==> config.mk <==
export PLATFORM = ihp-sg13g2
export DESIGN_NAME = sprf_ptr_unit_flat
export DESIGN_NICKNAME = d
export VERILOG_FILES = /design/src/rtl/sprf_ptr_unit_pkg.sv /design/src/rtl/sprf_ptr_unit_if.sv /design/src/rtl/sprf_ptr_unit_ptr_modinc.sv /design/src/rtl/sprf_ptr_unit.sv /design/src/flat_wrapper.sv
export SDC_FILE = /design/constraint.sdc
export NUM_CORES = 1
export LEC_CHECK = 0
export ABC_AREA = 1
export BUFFER_PORTS_ARGS = -buffer_cell sg13g2_buf_4
export CORE_MARGIN = 30
export CORE_UTILIZATION = 58
export CTS_CLUSTER_SIZE = 6
export DETAILED_ROUTE_END_ITERATION = 8
export PLACE_DENSITY = 0.85
export SYNTH_ARGS = -nofsm -noshare
export SYNTH_HDL_FRONTEND = slang
export SYNTH_SLANG_ARGS = --single-unit
==> constraint.sdc <==
create_clock -name clk -period 3.1 [get_ports clk]
set_input_delay 0.31 -clock clk [delete_from_list [all_inputs] [get_ports clk]]
set_output_delay 0.31 -clock clk [all_outputs]
set_load 0.03 [all_outputs]
==> src/rtl/sprf_ptr_unit_pkg.sv <==
// Shared definitions for the special-purpose pointer register file.
// Holds the default address width, the decoder opcode constants and the
// FSM state encoding. Has no ports.
`ifndef DMEMADDRW
`define DMEMADDRW 10
`endif

package sprf_ptr_unit_pkg;

   localparam int PTR_ADDR_W = `DMEMADDRW;

   localparam logic [2:0] PTR_OP_NOP    = 3'd0;
   localparam logic [2:0] PTR_OP_LDBASE = 3'd1;
   localparam logic [2:0] PTR_OP_LDLIM  = 3'd2;
   localparam logic [2:0] PTR_OP_LDSTR  = 3'd3;
   localparam logic [2:0] PTR_OP_RD     = 3'd4;
   localparam logic [2:0] PTR_OP_RDINC  = 3'd5;
   localparam logic [2:0] PTR_OP_BURST  = 3'd6;

   typedef enum logic {
      PTR_IDLE  = 1'b0,
      PTR_BURST = 1'b1
   } ptr_state_e;

endpackage

==> src/rtl/sprf_ptr_unit_if.sv <==
// Decoder-to-pointer-unit request bus and pointer-unit-to-wrapper response.
// Signals:
//   ipt_dec_to_ptr_op/sel/imm : opcode, pointer select, immediate (decoder)
//   opt_ptr_to_wrp_addr/vld   : indirect address and its valid
//   opt_ptr_wrap              : successor of this address wrapped
//   opt_ptr_busy / opt_ptr_rej: burst in progress / op dropped while busy
// master = decoder side, slave = pointer unit.
interface sprf_ptr_unit_if #(
   parameter int ADDR_W = 10,
   parameter int SEL_W  = 2
);
   logic [2:0]        ipt_dec_to_ptr_op;
   logic [SEL_W-1:0]  ipt_dec_to_ptr_sel;
   logic [ADDR_W-1:0] ipt_dec_to_ptr_imm;
   logic [ADDR_W-1:0] opt_ptr_to_wrp_addr;
   logic              opt_ptr_to_wrp_vld;
   logic              opt_ptr_wrap;
   logic              opt_ptr_busy;
   logic              opt_ptr_rej;

   modport master (
      output ipt_dec_to_ptr_op, ipt_dec_to_ptr_sel, ipt_dec_to_ptr_imm,
      input  opt_ptr_to_wrp_addr, opt_ptr_to_wrp_vld, opt_ptr_wrap,
             opt_ptr_busy, opt_ptr_rej
   );

   modport slave (
      input  ipt_dec_to_ptr_op, ipt_dec_to_ptr_sel, ipt_dec_to_ptr_imm,
      output opt_ptr_to_wrp_addr, opt_ptr_to_wrp_vld, opt_ptr_wrap,
             opt_ptr_busy, opt_ptr_rej
   );
endinterface

==> src/rtl/sprf_ptr_unit_ptr_modinc.sv <==
// Combinational modulo post-increment for one pointer.
// Ports:
//   cur_i, stride_i, base_i, limit_i : pointer state of the active pointer
//   next_o : successor of cur_i
//   wrap_o : successor went past limit_i and was folded back onto base_i
module ptr_modinc #(
   parameter int ADDR_W = 10
) (
   input  logic [ADDR_W-1:0] cur_i,
   input  logic [ADDR_W-1:0] stride_i,
   input  logic [ADDR_W-1:0] base_i,
   input  logic [ADDR_W-1:0] limit_i,
   output logic [ADDR_W-1:0] next_o,
   output logic              wrap_o
);
   localparam logic [ADDR_W-1:0] ONE = ADDR_W'(1);

   logic [ADDR_W:0]   sum;
   logic [ADDR_W-1:0] excess;

   // Carry bit kept so cur+stride beyond the address range still compares
   // as larger than any limit. The overshoot only needs its low bits since
   // the folded result is truncated anyway.
   assign sum    = {1'b0, cur_i} + {1'b0, stride_i};
   assign wrap_o = (sum > {1'b0, limit_i});
   assign excess = sum[ADDR_W-1:0] - limit_i - ONE;
   assign next_o = wrap_o ? (base_i + excess) : sum[ADDR_W-1:0];
endmodule

==> src/rtl/sprf_ptr_unit.sv <==
// Special-purpose pointer register file producing indirect data-RAM
// addresses. Each pointer has base, limit, stride and a current value;
// RDINC and burst mode post-increment with modulo wrap onto base.
// Ports:
//   clk, reset : clock, synchronous active-high reset
//   t_cs       : global advance enable; low freezes every register
//   bus        : slave side of sprf_ptr_unit_if (decoder ops in,
//                address/valid/wrap/busy/reject out, all registered)
module sprf_ptr_unit
   import sprf_ptr_unit_pkg::*;
#(
   parameter int ADDR_W = PTR_ADDR_W,
   parameter int NPTR   = 4,
   parameter int CNT_W  = 8,
   parameter int SEL_W  = $clog2(NPTR)
) (
   input  logic           clk,
   input  logic           reset,
   input  logic           t_cs,
   sprf_ptr_unit_if.slave bus
);
   logic [NPTR-1:0][ADDR_W-1:0] base_q, cur_q, lim_q, str_q;
   ptr_state_e                  state_q;
   logic [SEL_W-1:0]            bsel_q;
   logic [CNT_W-1:0]            cnt_q;
   logic [ADDR_W-1:0]           addr_q;
   logic                        vld_q, wrap_q, busy_q, rej_q;

   logic [2:0]        op;
   logic [SEL_W-1:0]  sel;
   logic [ADDR_W-1:0] imm;
   logic [SEL_W-1:0]  idx;
   logic [ADDR_W-1:0] mi_next;
   logic              mi_wrap;

   assign op  = bus.ipt_dec_to_ptr_op;
   assign sel = bus.ipt_dec_to_ptr_sel;
   assign imm = bus.ipt_dec_to_ptr_imm;

   // Only one pointer advances per cycle: the burst pointer while bursting,
   // otherwise whatever the decoder selects.
   assign idx = (state_q == PTR_BURST) ? bsel_q : sel;

   ptr_modinc #(.ADDR_W(ADDR_W)) u_modinc (
      .cur_i    (cur_q[idx]),
      .stride_i (str_q[idx]),
      .base_i   (base_q[idx]),
      .limit_i  (lim_q[idx]),
      .next_o   (mi_next),
      .wrap_o   (mi_wrap)
   );

   always_ff @(posedge clk) begin
      if (reset) begin
         for (int i = 0; i < NPTR; i++) begin
            base_q[i] <= '0;
            cur_q[i]  <= '0;
            lim_q[i]  <= '1;
            str_q[i]  <= ADDR_W'(1);
         end
         state_q <= PTR_IDLE;
         bsel_q  <= '0;
         cnt_q   <= '0;
         addr_q  <= '0;
         vld_q   <= 1'b0;
         wrap_q  <= 1'b0;
         busy_q  <= 1'b0;
         rej_q   <= 1'b0;
      end else if (t_cs) begin
         vld_q  <= 1'b0;
         wrap_q <= 1'b0;
         rej_q  <= 1'b0;
         case (state_q)
            PTR_IDLE: begin
               case (op)
                  PTR_OP_LDBASE: begin
                     base_q[sel] <= imm;
                     cur_q[sel]  <= imm;
                  end
                  PTR_OP_LDLIM: lim_q[sel] <= imm;
                  PTR_OP_LDSTR: str_q[sel] <= imm;
                  PTR_OP_RD: begin
                     addr_q <= cur_q[sel];
                     vld_q  <= 1'b1;
                  end
                  PTR_OP_RDINC: begin
                     addr_q     <= cur_q[sel];
                     vld_q      <= 1'b1;
                     wrap_q     <= mi_wrap;
                     cur_q[sel] <= mi_next;
                  end
                  PTR_OP_BURST: begin
                     // A zero count is a NOP; first address appears one
                     // edge after the accept, from the BURST state.
                     if (imm[CNT_W-1:0] != '0) begin
                        bsel_q  <= sel;
                        cnt_q   <= imm[CNT_W-1:0];
                        state_q <= PTR_BURST;
                        busy_q  <= 1'b1;
                     end
                  end
                  default: ;
               endcase
            end
            PTR_BURST: begin
               addr_q        <= cur_q[bsel_q];
               vld_q         <= 1'b1;
               wrap_q        <= mi_wrap;
               cur_q[bsel_q] <= mi_next;
               cnt_q         <= cnt_q - CNT_W'(1);
               rej_q         <= (op != PTR_OP_NOP);
               if (cnt_q == CNT_W'(1)) begin
                  state_q <= PTR_IDLE;
                  busy_q  <= 1'b0;
               end
            end
            default: state_q <= PTR_IDLE;
         endcase
      end
   end

   assign bus.opt_ptr_to_wrp_addr = addr_q;
   assign bus.opt_ptr_to_wrp_vld  = vld_q;
   assign bus.opt_ptr_wrap        = wrap_q;
   assign bus.opt_ptr_busy        = busy_q;
   assign bus.opt_ptr_rej         = rej_q;
endmodule

==> src/flat_wrapper.sv <==
// flat-port wrapper written by rule: the top's interface ports become plain ports
module sprf_ptr_unit_flat import sprf_ptr_unit_pkg::*;
#(
   parameter int ADDR_W = PTR_ADDR_W,
   parameter int NPTR   = 4,
   parameter int CNT_W  = 8,
   parameter int SEL_W  = $clog2(NPTR)
)
  (clk, reset, t_cs, bus_ipt_dec_to_ptr_op, bus_ipt_dec_to_ptr_sel, bus_ipt_dec_to_ptr_imm, bus_opt_ptr_to_wrp_addr, bus_opt_ptr_to_wrp_vld, bus_opt_ptr_wrap, bus_opt_ptr_busy, bus_opt_ptr_rej);
  sprf_ptr_unit_if #(.ADDR_W(ADDR_W), .SEL_W(SEL_W)) bus_i ();
  input  logic clk;
  input  logic reset;
  input  logic t_cs;
  input wire logic [$bits(bus_i.ipt_dec_to_ptr_op)-1:0] bus_ipt_dec_to_ptr_op;
  input wire logic [$bits(bus_i.ipt_dec_to_ptr_sel)-1:0] bus_ipt_dec_to_ptr_sel;
  input wire logic [$bits(bus_i.ipt_dec_to_ptr_imm)-1:0] bus_ipt_dec_to_ptr_imm;
  output wire logic [$bits(bus_i.opt_ptr_to_wrp_addr)-1:0] bus_opt_ptr_to_wrp_addr;
  output wire logic [$bits(bus_i.opt_ptr_to_wrp_vld)-1:0] bus_opt_ptr_to_wrp_vld;
  output wire logic [$bits(bus_i.opt_ptr_wrap)-1:0] bus_opt_ptr_wrap;
  output wire logic [$bits(bus_i.opt_ptr_busy)-1:0] bus_opt_ptr_busy;
  output wire logic [$bits(bus_i.opt_ptr_rej)-1:0] bus_opt_ptr_rej;
  assign bus_i.ipt_dec_to_ptr_op = bus_ipt_dec_to_ptr_op;
  assign bus_i.ipt_dec_to_ptr_sel = bus_ipt_dec_to_ptr_sel;
  assign bus_i.ipt_dec_to_ptr_imm = bus_ipt_dec_to_ptr_imm;
  assign bus_opt_ptr_to_wrp_addr = bus_i.opt_ptr_to_wrp_addr;
  assign bus_opt_ptr_to_wrp_vld = bus_i.opt_ptr_to_wrp_vld;
  assign bus_opt_ptr_wrap = bus_i.opt_ptr_wrap;
  assign bus_opt_ptr_busy = bus_i.opt_ptr_busy;
  assign bus_opt_ptr_rej = bus_i.opt_ptr_rej;
  sprf_ptr_unit #(.ADDR_W(ADDR_W), .NPTR(NPTR), .CNT_W(CNT_W), .SEL_W(SEL_W)) u_core (.clk(clk), .reset(reset), .t_cs(t_cs), .bus(bus_i));
endmodule
* Word level (Yosys, flattened, before mapping)
Index checks and enable logic that the tools add are counted.
** Word-level totals
- Output and inout bits :: 14
- Word-level logic and storage cells :: 105
- Register bits after elaboration :: 185
- Bits of input ports :: 18
** Operators by class
- Muxes and demuxes :: 44
- Bitwise logic cells :: 1
- $add $sub $neg :: 5
- Order comparisons :: 6
- Equal/unequal tests :: 12
- Reductions and logical operators :: 13
** Operators by type and width (count)
- 40-bit bitwise mux :: 6
- 40-bit one-hot mux with 2 select lines :: 2
- 10-bit binary-select mux with 2-bit select :: 6
- 10-bit two-way mux :: 10
- 10-bit demux with 2-bit select :: 2
- 10-bit one-hot mux with 2 select lines :: 1
- 8-bit two-way mux :: 2
- 8-bit one-hot mux with 2 select lines :: 1
- 3-bit AND reduction :: 4
- 10-bit by 10-bit adder with 11-bit output :: 1
- 11-bit by 10-bit > comparator with 1-bit output :: 1
- 10-bit adder :: 1
- 10-bit by 1-bit subtractor with 10-bit output, second input constant :: 1
- 10-bit subtractor :: 1
- 3-bit == test, second input constant :: 3
- 2-bit by 3-bit less-than comparator with 1-bit output, second input constant :: 3
- 1-bit two-way mux :: 9
- 8-bit by 1-bit == test with 1-bit output, second input constant :: 1
- 1-bit one-hot mux with 2 select lines :: 4
- 4-bit AND reduction :: 2
- 8-bit nonzero test :: 1
- 8-bit by 1-bit subtractor with 8-bit output, second input constant :: 1
- 3-bit by 2-bit == test with 1-bit output, second input constant :: 2
- 2-bit inequality test, second input constant :: 3
- 10 further kinds :: 13

* Longest topological paths before layout
Gate-level depths: netlist (run 1).
- Depth in word-level cells :: 11
- Depth in mapped cells :: 36
- Gate-level depth less buffers :: 33

* Modules after synthesis
Synthesis (run 1) repeated with hierarchy kept, for this count alone.
** Unflattened totals
- Cells, all modules :: 1555
- Area total of the unflattened synthesis :: 20379.9 um^2
** Modules (own cells, without submodules)
- sprf_ptr_unit :: area each 18151.9 um^2, sequential area each 9062.9 um^2, cells an instance 1295, instances 1
- ptr_modinc :: area each 2228.0 um^2, sequential area each 0.0 um^2, cells an instance 260, instances 1

* Worst setup path before layout (run 1)
No wires, ideal clock.
- Path type :: input to register
- From :: input bus_ipt_dec_to_ptr_sel[0]
- To :: register u_core.cur_q[23] (netlist name)
- Data arrival time :: 2584 ps
- Buffers on the path :: 5
- Slack :: 394 ps
- Setup time :: 122 ps
- Cell stages on the path :: 31
- Cell sequence :: buf_8 -> nand2_2 -> nand2_1 -> buf_4 -> inv_2 -> buf_8 -> nand2_1 -> nand3_1 -> nand2_1 -> xnor2_1 -> o21ai_1 -> nand2_1 -> nand2_2 -> nand2_2 -> nand2_1 -> xor2_1 -> nor2_1 -> nor2_1 -> a22oi_1 -> nand2b_1 -> nand3_1 -> nand3_1 -> nand2_2 -> nand2_2 -> nand2_2 -> buf_8 -> buf_8 -> o21ai_1 -> nand2b_2 -> nand3_1 -> a21oi_2
** Between the ends
- Longest elaborated chain between the ends :: 11
- Elaborated cells between the ends (all ways) :: 25
** RTL lines
- start: declaration :: RTL line flat_wrapper.sv:15 : input wire logic [$bits(bus_i.ipt_dec_to_ptr_sel)-1:0] bus_ipt_dec_to_ptr_sel;
- 2-bit two-way mux :: RTL line sprf_ptr_unit.sv:42 : assign idx = (state_q == PTR_BURST) ? bsel_q : sel;
- 10-bit binary-select mux with 2-bit select (on tied branches) :: RTL line sprf_ptr_unit.sv:45, sprf_ptr_unit.sv:46
- 10-bit two-way mux (on tied branches) :: RTL line sprf_ptr_unit.sv:45, sprf_ptr_unit.sv:46
- 10-bit by 10-bit adder with 11-bit output :: RTL line sprf_ptr_unit_ptr_modinc.sv:24 : assign sum = {1'b0, cur_i} + {1'b0, stride_i};
- 10-bit subtractor :: RTL line sprf_ptr_unit_ptr_modinc.sv:26 : assign excess = sum[ADDR_W-1:0] - limit_i - ONE;
- 10-bit by 1-bit subtractor with 10-bit output :: RTL line sprf_ptr_unit_ptr_modinc.sv:26
- 10-bit adder :: RTL line sprf_ptr_unit_ptr_modinc.sv:27 : assign next_o = wrap_o ? (base_i + excess) : sum[ADDR_W-1:0];
- 10-bit two-way mux :: RTL line sprf_ptr_unit_ptr_modinc.sv:27
- 40-bit bitwise mux :: RTL line sprf_ptr_unit.sv:90 : cur_q[sel] <= mi_next;
- 40-bit one-hot mux with 2 select lines :: RTL line sprf_ptr_unit.sv:75 : case (op)
- 40-bit one-hot mux with 2 select lines (*) :: RTL line sprf_ptr_unit.sv:73 : case (state_q)
- end signal: indexed assignment :: RTL line sprf_ptr_unit.sv:78 : cur_q[sel] <= imm;
- end signal: indexed assignment :: RTL line sprf_ptr_unit.sv:90
- end signal: indexed assignment :: RTL line sprf_ptr_unit.sv:109 : cur_q[bsel_q] <= mi_next;
- end: declaration :: RTL line sprf_ptr_unit.sv:22 : logic [NPTR-1:0][ADDR_W-1:0] base_q, cur_q, lim_q, str_q;
Mark *: on every way between the ends. The rest lies on a longest branch, timed or not. The select of a mux whose other input is x is not followed.
A chain may end at the register's enable or synchronous reset.

* Final worst setup path (run 1)
- From :: register u_core.state_q
- To :: register u_core.cur_q[39] (netlist name)
** Between the ends
- Longest elaborated chain between the ends :: 11
- Elaborated cells between the ends (all ways) :: 22
** RTL lines
- start: declaration :: RTL line sprf_ptr_unit.sv:23 : ptr_state_e state_q;
- start signal: assignment :: RTL line sprf_ptr_unit.sv:61 : state_q <= PTR_IDLE;
- start signal: assignment :: RTL line sprf_ptr_unit.sv:98 : state_q <= PTR_BURST;
- start signal: assignment :: RTL line sprf_ptr_unit.sv:113 : state_q <= PTR_IDLE;
- 2-bit two-way mux :: RTL line sprf_ptr_unit.sv:42
- 10-bit binary-select mux with 2-bit select (on tied branches) :: RTL line sprf_ptr_unit.sv:45, sprf_ptr_unit.sv:46
- 10-bit two-way mux (on tied branches) :: RTL line sprf_ptr_unit.sv:45, sprf_ptr_unit.sv:46
- 10-bit by 10-bit adder with 11-bit output :: RTL line sprf_ptr_unit_ptr_modinc.sv:24
- 10-bit subtractor :: RTL line sprf_ptr_unit_ptr_modinc.sv:26
- 10-bit by 1-bit subtractor with 10-bit output :: RTL line sprf_ptr_unit_ptr_modinc.sv:26
- 10-bit adder :: RTL line sprf_ptr_unit_ptr_modinc.sv:27
- 10-bit two-way mux :: RTL line sprf_ptr_unit_ptr_modinc.sv:27
- 40-bit bitwise mux :: RTL line sprf_ptr_unit.sv:90
- 40-bit one-hot mux with 2 select lines :: RTL line sprf_ptr_unit.sv:75
- 40-bit one-hot mux with 2 select lines :: RTL line sprf_ptr_unit.sv:73
Parallel ways exist; a longest one is shown, timed or not. The select of a mux whose other input is x is not followed.

==> flow_summary.ini, run 1 <==
[synthesis]
synth-seq-cells = 185
yosysSeqAreaShare = 0.455
syn_area_mm2 = 0.0199
ys_warn_count = 1
synth_area_per_cell_um2 = 14.0
ys_types = 35
synth_top_area_cell = dfrbpq_1
synth_top_area_frac = 0.455
synth_area_leaders = dfrbpq_1, a21oi_1, o21ai_1, nand2_1, inv_1
dominantRegCellSynth = dfrbpq_1
syn_inst = 1424

[sta]
setup_violations = 0
drv_fanout = 1
final_hold_viol_count = 0
slew_headroom = 0.780
timing.final.crit_share = 0.968
rsz0062_at_grt = true
min_period_ps = 3000
setup-tns-final_ps = 0
fin_skew_ps = 19.6
tightest_slew_ps = 552
finalMaxSlewViolations = 0
max_freq_mhz = 333

[finish]
design_area_mm2 = 0.0241
final_nets = 1826
utilization = 0.718
n_fill_cell = 1527
diodes = 0
area_growth_pct = 20.7
multi_input_area_mm2 = 0.00908
seqCellArea_mm2 = 0.00907
drive_gt1_frac = 0.109

[global_routing]
grt_pass1_wl_mm = 67.9
grt_pass1_vias = 10464
grt_max_degree = 17
overflow = 0
antenna_found_initial = 0
grtUsageTotal = 0.0931

[worst_setup_path]
start_kind = flip-flop
r2r-start = u_core.state_q
path_class = reg2reg
arrival_ps = 3240
path_max_fanout = 6
cp-startpoint = u_core.state_q
reg2reg_depth = 30
crit_path_max_incr_delay_ps = 220
cp-end-kind = flip-flop
crit_required_ps = 3340
r2r-end = u_core.cur_q[39]
cpMostUsedCell = nand2_2
slowest_stage = dfrbpq_2
rrSetupSlack_ps = 100
cp-endpoint = u_core.cur_q[39]

[route]
metal4_length_mm = 3.94
drcViolationCount = 0
ant_nets = 0
routedWlPerCell_um = 24.2
metal3_length_mm = 17.8
via_per_inst = 6.12
drt-metal2-wl_mm = 22.1
drtPass1Iterations = 4
drt-initial-drc-count = 834
routed_wl_mm = 43.8
vias = 11092

[power]
p_leak_nw = 746
pwr_density_cell_mw_per_mm2 = 264
finalPower_mw = 6.36
irDropWorstVdd_mv = 12.2

[cts]
clockBufferDepth = 3
clk_latency_ps = 380
cts_tree = done
cts_buffers = 49
clk_pin_slew_worst_paths_ps = 30
htreeDepth = 5
cts.sinks = 185
root_buffer = buf_8

[status]
violations = max-fanout violations
status = finished with violations

[floorplanning]
coreArea_mm2 = 0.0335
die-area_mm2 = 0.0602
tap_cells = 0
ios = 32
start_util = 0.594
fp-row-count = 48
die_h_um = 245
die_w_um = 245

[placed_design]
port_buffers = 31
post-dp-hpwl_mm = 33.2
gp_congestion = 0.502
placed_cell_area_mm2 = 0.0221

[run]
maxCapViolCount = 0

[worst_hold_path]
hold_class = in2reg
==> layout by cell type (no fill, tap or decap), drive strengths merged <==
master	count
tiehi	185
nand2b	31
buf	293
a22oi	29
dfrbpq	185
o21ai	219
nor3	4
a21oi	285
nand3b	3
or2	2
inv	167
nor4	3
nor2b	16
a221oi	5
nand2	207
xnor2	18
and2	2
nor2	50
nand3	82
a21o	3
mux2	2
xor2	20
nand4	2
==> worst min-delay path by stage <==
stage | from | endpoint | slack, ps | depth (start not counted)
2_1_floorplan | u_core.base_q[30] | u_core.base_q[30] | 270 | 2
3_3_place_gp | u_core.base_q[35] | u_core.base_q[35] | 280 | 2
3_5_place_dp | u_core.base_q[39] | u_core.base_q[39] | 280 | 2
4_1_cts | bus_ipt_dec_to_ptr_imm[6] | u_core.base_q[36] | 110 | 3
5_1_grt | bus_ipt_dec_to_ptr_imm[6] | u_core.base_q[36] | 110 | 3
6_report | t_cs | u_core.bus.opt_ptr_wrap | 160 | 3
==> per-layer routing <==
metal,up-vias,share of wire,GRT usage
Metal5,-,0.00068,0
Metal4,4,0.090,0.00447
Metal3,615,0.41,0.136
Metal2,4962,0.50,0.244
Metal1,5511,-,-
==> state kept, by name (all words and copies together) (netlist names) <==
register and count:
u_core.state_q 1, u_core.lim_q 40, u_core.bus.opt_ptr_to_wrp_vld 1, u_core.bsel_q 2, u_core.str_q 40, u_core.bus.opt_ptr_wrap 1, u_core.bus.opt_ptr_rej 1, u_core.base_q 40
u_core.cnt_q 8, u_core.bus.opt_ptr_busy 1, u_core.cur_q 40, u_core.bus.opt_ptr_to_wrp_addr 10
==> what timing repair did <==
item	in CTS	in global routing
setup buffers	2	27
resized for setup	1	53
setup endpoints to repair	7	40
hold buffers	0	0
pin swaps	1	28
==> critical path, delay by kind of cell (launching register included) <==
kind            cells  cell delay (ps)
flops               1              220
buf+inv             3              300
simple gates       20             1480
compound gates      4              340
xor+xnor            3              540
==> cells by family after synthesis <==
family / count (synthesis) / share of synthesized area
DFF: 185 / 0.455
AOI/OAI and AO/OA: 541 / 0.253
muxes: 2 / 0.00182
xor gates and xnor gates: 38 / 0.0277
and+or+nand+nor: 402 / 0.167
buffers and inverters: 255 / 0.0947
other: 1 / 0.000364
==> cells in the mapped netlist, drive strengths merged (4+ instances only) <==
cell,n
dfrbpq,185
xor2,20
xnor2,18
a221oi,5
a22oi,29
nand3,82
buf,89
o21ai,219
a21oi,285
nand2,207
nor3,4
nand2b,31
nor2,50
dlygate4sd2,6
nor2b,16
inv,160
==> cell type report <==
| class | count | share of cell area |
|---|---|---|
| Sequential cell | 185 | 0.377 |
| Inverter | 160 | 0.0373 |
| Clock buffer | 49 | 0.0625 |
| Multi-Input combinational cell | 983 | 0.377 |
| Tie cell | 185 | 0.0558 |
| Timing Repair Buffer | 244 | 0.0886 |
| Clock inverter | 7 | 0.00158 |
==> where the power goes <==
group / switching (mW) / internal [mW]
Clock: 0.772 / 1.54
Combinational: 0.509 / 0.297
Sequential: 0.0206 / 3.22
Total: 1.30 / 5.06
==> per-stage QoR <==
step,instances,hold slack (ps),setup WS (ps)
CTS,1786,113,0.933
floorplan,1608,266,394
detailed placement,1728,281,-64.6
global placement,1728,276,52.1
finish,1813,158,98.4
global route,1813,111,-104
Note: power is estimated with default switching activity, not from simulation.
==> run 2, diff against run 1 <==
Settings changed: SETUP_SLACK_MARGIN set to 0.4.
==> run 2 against run 1 <==
Against the previous run:
- the flow finishes with violations (max-fanout violations, negative setup slack)
- power is 3.0% higher
- highest routed layer unchanged
- routed wire length is 26% higher
- critical path type unchanged
- non-clock buffer count is 127 higher
- global-route usage is 1.5 points higher
- largest power group unchanged
- sequential power hardly changed
- combinational power is 17% higher
- via count is 16% higher
- critical path depth stayed put
==> flow_summary.ini, run 2 (synthesized netlist as in run 1, its figures left out) <==
[cts]
cts.sinks = 185
root_buffer = buf_8
htreeDepth = 5
clk_pin_slew_worst_paths_ps = 30
cts_tree = done
clockBufferDepth = 3
cts_buffers = 49
clk_latency_ps = 390
hold_buffers = 0

[finish]
final_common_cell = buf_1
seqCellArea_mm2 = 0.00907
n_fill_cell = 1330
multi_input_area_mm2 = 0.00918
area_growth_pct = 26.6
final_nets = 1953
drive_gt1_frac = 0.123
diodes = 0
layout_common_cells = buf_1, a21oi_1, o21ai_1

[floorplanning]
die_w_um = 245
ios = 32
die-area_mm2 = 0.0602
fp-row-count = 48
coreArea_mm2 = 0.0335
die_h_um = 245
start_util = 0.594
tap_cells = 0

[worst_setup_path]
path_max_fanout = 8
rrSetupSlack_ps = -200
arrival_ps = 3550
crit_required_ps = 3340
reg2reg_depth = 30
path_class = reg2reg
r2r-end = u_core.cur_q[19]
slowest_stage = dfrbpq_2
crit_path_max_incr_delay_ps = 220
cpMostUsedCell = nand2_2
crit_buf_inv = 7
path_delay_family = compound AO/OA/AOI/OAI gates
r2r-start = u_core.state_q
start_kind = flip-flop
cp-end-kind = flip-flop

[sta]
slew_headroom = 0.807
min_period_ps = 3300
max_freq_mhz = 303
rsz0062_at_grt = true
tightest_slew_ps = 484
setup-tns-final_ps = -3710
drv_fanout = 1
timing.final.crit_share = 1.07
final_hold_viol_count = 0
fin_ws_ps = -204
setup_violations = 40
finalMaxSlewViolations = 0
fin_skew_ps = 21.1

[placed_design]
post-dp-hpwl_mm = 32.6
port_buffers = 31
gp_congestion = 0.493
dp_slack_ps = -146

[global_routing]
antenna_found_initial = 0
grt_pass1_wl_mm = 78.1
grtUsageTotal = 0.108
grt_pass1_vias = 11618
grt_max_degree = 17
overflow = 0

[worst_hold_path]
hold_depth = 3
holdCritStartpoint = reset
hold_class = in2reg
hold_end = u_core.lim_q[11]

[route]
drtPass1Iterations = 5
metal4_length_mm = 9.65
routedWlPerCell_um = 28.4
via_per_inst = 6.64
drcViolationCount = 0
routed_wl_mm = 55.1
metal3_length_mm = 20.5
ant_nets = 0
drt-metal2-wl_mm = 24.6
vias = 12883
drt-initial-drc-count = 1171

[run]
maxCapViolCount = 0

[status]
status = finished with violations
violations = max-fanout violations, negative setup slack

[power]
irDropWorstVdd_mv = 6.80
p_leak_nw = 713
pwr_density_cell_mw_per_mm2 = 260
==> run 2: changes by cell type in the layout (fill, tap and decap cells not counted), sizes merged <==
| cell | before | now |
|---|---|---|
| buf | 293 | 420 |
==> run 2: power breakdown <==
group	switching, mW	internal (mW)	total, mW
logic	0.598	0.344	0.941
clock network	0.827	1.54	2.37
registers	0.0230	3.22	3.25
total	1.45	5.11	6.55
==> run 2: metal layers <==
metal | GRT usage | vias to the layer above | part of all wire
Metal1 | - | 5762 | -
Metal2 | 0.276 | 5783 | 0.45
Metal3 | 0.148 | 1291 | 0.37
Metal4 | 0.0235 | 47 | 0.18
Metal5 | 0.00113 | - | 0.0052
==> run 2: cell type report <==
| class | instances | share of cell area |
|---|---|---|
| flip-flops and latches | 185 | 0.359 |
| clock buffers | 49 | 0.0596 |
| clock inverters | 7 | 0.00151 |
| inverters | 160 | 0.0359 |
| repair buffers | 371 | 0.126 |
| tie cells | 185 | 0.0532 |
| multi-input cells | 983 | 0.364 |
==> run 2: repair_timing <==
item | 4_1_cts | 5_1_grt
cloned | 0 | 0
pin swaps | 32 | 32
setup endpoints to repair | 41 | 41
resized for setup | 61 | 47
setup buffers | 145 | 36
==> run 2: how the worst max path moves through the flow <==
stage	cells past startpoint	slack [ps]	endpoint	startpoint
5_1_grt	32	-350	u_core.cur_q[19]	u_core.state_q
3_3_place_gp	31	30	u_core.cur_q[9]	bus_ipt_dec_to_ptr_sel[1]
6_report	30	-200	u_core.cur_q[19]	u_core.state_q
4_1_cts	30	240	u_core.cur_q[11]	u_core.state_q
3_5_place_dp	28	-150	u_core.cur_q[9]	bus_ipt_dec_to_ptr_sel[1]
2_1_floorplan	30	400	u_core.cur_q[23]	bus_ipt_dec_to_ptr_sel[0]
==> run 2: per-stage QoR <==
| step | power, mW | util | instance area (um2) | hold slack, ps | std cells |
|---|---|---|---|---|---|
| floorplan | 3.80 | - | 21300 | 266 | 1608 |
| global placement | 3.97 | 0.653 | 21900 | 276 | 1703 |
| detailed placement | 3.99 | 0.653 | 21900 | 281 | 1703 |
| CTS | 6.37 | 0.738 | 24800 | 116 | 1904 |
| global route | 6.71 | 0.752 | 25200 | 98.4 | 1940 |
| finish | 6.55 | 0.752 | 25200 | 136 | 1940 |
==> run 2: tightest hold or removal path: cells and delay by family <==
kind	cells	cell delay, ps
AOI/OAI and AO/OA	2	100
buffers and inverters	1	70
==> run 3, diff against run 2 <==
Settings changed: CELL_PAD_IN_SITES_DETAIL_PLACEMENT set to 0, CELL_PAD_IN_SITES_GLOBAL_PLACEMENT set to 1, CORE_MARGIN 30 to 20, CORE_UTILIZATION 58 to 40, PLACE_DENSITY 0.85 to 0.77.
==> run 3 against run 2 <==
Against the previous run:
- largest power group unchanged
- the run still ends with max-fanout violations, negative setup slack unresolved
- final cell count shrank 1.9%
- combinational power shrank 7.4%
- routed wire length down 14%
- sequential share of layout area up 0.14 points
- sequential cell count unchanged
- fmax down 2.9%
- critical path type unchanged
- critical endpoint is now u_core.cur_q[20]
- utilization is 24 points lower
- critical path depth up 12
==> flow_summary.ini, run 3 (synthesized netlist as in run 1, its figures left out) <==
[sta]
finalMaxSlewViolations = 0
min_period_ps = 3400
setup_violations = 37
drv_fanout = 1
tightest_slew_ps = 608
max_freq_mhz = 294
fin_skew_ps = 5.41
rsz0062_at_grt = true
final_hold_viol_count = 0
slew_headroom = 0.757
fin_ws_ps = -303
timing.final.crit_share = 1.10
setup-tns-final_ps = -2580

[route]
drt-metal2-wl_mm = 24.9
routedWlPerCell_um = 24.8
metal4_length_mm = 2.50
metal3_length_mm = 19.9
drt-initial-drc-count = 805
via_per_inst = 5.85
drcViolationCount = 0
ant_nets = 0
drtPass1Iterations = 5
routed_wl_mm = 47.3
vias = 11142
top_layer_used = Metal5

[power]
irDropWorstVdd_mv = 3.38
pwr_density_cell_mw_per_mm2 = 257
p_leak_nw = 1600
p_int_mw = 5.10
clockPowerShare = 0.362
p_comb_frac = 0.135
finalPower_mw = 6.45
p_seq_frac = 0.503
p_sw_frac = 0.209
p_sw_mw = 1.35

[finish]
final_common_cell = a21oi_1
utilization = 0.514
seqCellArea_mm2 = 0.00907
final_nets = 1916
layout_common_cells = a21oi_1, buf_1, o21ai_1
multi_input_area_mm2 = 0.00918
area_growth_pct = 26.0
diodes = 0
n_fill_cell = 2895
drive_gt1_frac = 0.136

[placed_design]
port_buffers = 31
post-dp-hpwl_mm = 34.3
dp_slack_ps = -35.1
gp_congestion = 0.486

[floorplanning]
tap_cells = 0
start_util = 0.408
die-area_mm2 = 0.0693
ios = 32
coreArea_mm2 = 0.0488
die_w_um = 263
die_h_um = 263
fp-row-count = 58

[worst_setup_path]
reg2reg_depth = 42
cp-end-kind = flip-flop
start_kind = flip-flop
path_class = reg2reg
slowest_stage = dfrbpq_2
crit_path_max_incr_delay_ps = 230
crit_required_ps = 3350
cpMostUsedCell = buf_1
arrival_ps = 3660
path_max_fanout = 6

[run]
maxCapViolCount = 0

[cts]
root_buffer = buf_8
cts.sinks = 185
clk_pin_slew_worst_paths_ps = 30
hold_buffers = 0
cts_buffers = 49
clockBufferDepth = 3
clk_latency_ps = 380
cts_tree = done
htreeDepth = 5

[global_routing]
grt_pass1_wl_mm = 72.4
grtUsageTotal = 0.0890
antenna_found_initial = 0
grt_pass1_vias = 10952
overflow = 0
grt_max_degree = 17

[status]
violations = max-fanout violations, negative setup slack
status = finished with violations

[worst_hold_path]
hold_class = in2reg
hold_depth = 3
==> run 3: changes by cell type in the layout (fill, tap and decap cells not counted), moves of 3 or more <==
cell | before | now
buf_1 | 288 | 226
buf_2 | 37 | 56
a21oi_1 | 260 | 253
a21oi_2 | 25 | 32
buf_8 | 43 | 49
nand2_1 | 166 | 170
nand2_2 | 41 | 37
nor2_1 | 38 | 41
nor2_2 | 12 | 9
==> run 3: final timing paths <==
path,startpoint,end,slack [ps]
max,u_core.state_q,u_core.cur_q[20],-300
min,reset,u_core.lim_q[33],140
max reg2reg,u_core.state_q,u_core.cur_q[20],-300
min reg2reg,u_core.base_q[33],u_core.base_q[33],290
==> run 3: layout make-up <==
type	instances	area share
clock buffers	49	0.0599
tie cells	185	0.0534
flip-flops and latches	185	0.361
multi-input cells	983	0.366
clock inverters	7	0.00152
inverters	160	0.0362
repair buffers	334	0.123
==> run 3: power by group through the flow <==
stage	combinational (mW)	clock [mW]	sequential, mW
after CTS	0.805	2.35	3.24
after detailed placement	0.752	0	3.27
after floorplan	0.529	0	3.27
after global placement	0.743	0	3.27
final	0.871	2.34	3.24
after global routing	0.963	2.46	3.25
==> run 3: through the flow <==
stage	hold slack (ps)	instance area, um2	cells
final	142	25100	1903
after global routing	112	25100	1903
after CTS	110	24600	1880
after detailed placement	281	22100	1722
after global placement	278	22100	1722
after floorplan	266	21300	1608
==> run 3: metal layers <==
metal | global-route usage | vias up
Metal1 | - | 5698
Metal2 | 0.224 | 5085
Metal3 | 0.136 | 357
Metal4 | 0.00502 | 2
Metal5 | 0 | -
==> run 3: critical path: cells and delay by family, from the launching register on <==
kind	cells	cell delay, ps
AOI/OAI and AO/OA	1	80
buffers and inverters	38	2670
DFF	1	230
and+or+nand+nor	3	270
==> run 3: repair_timing <==
action                     CTS  global route
pin swaps                   27            32
setup endpoints to repair   41            41
setup buffers              102            23
gates resized for setup     38            79
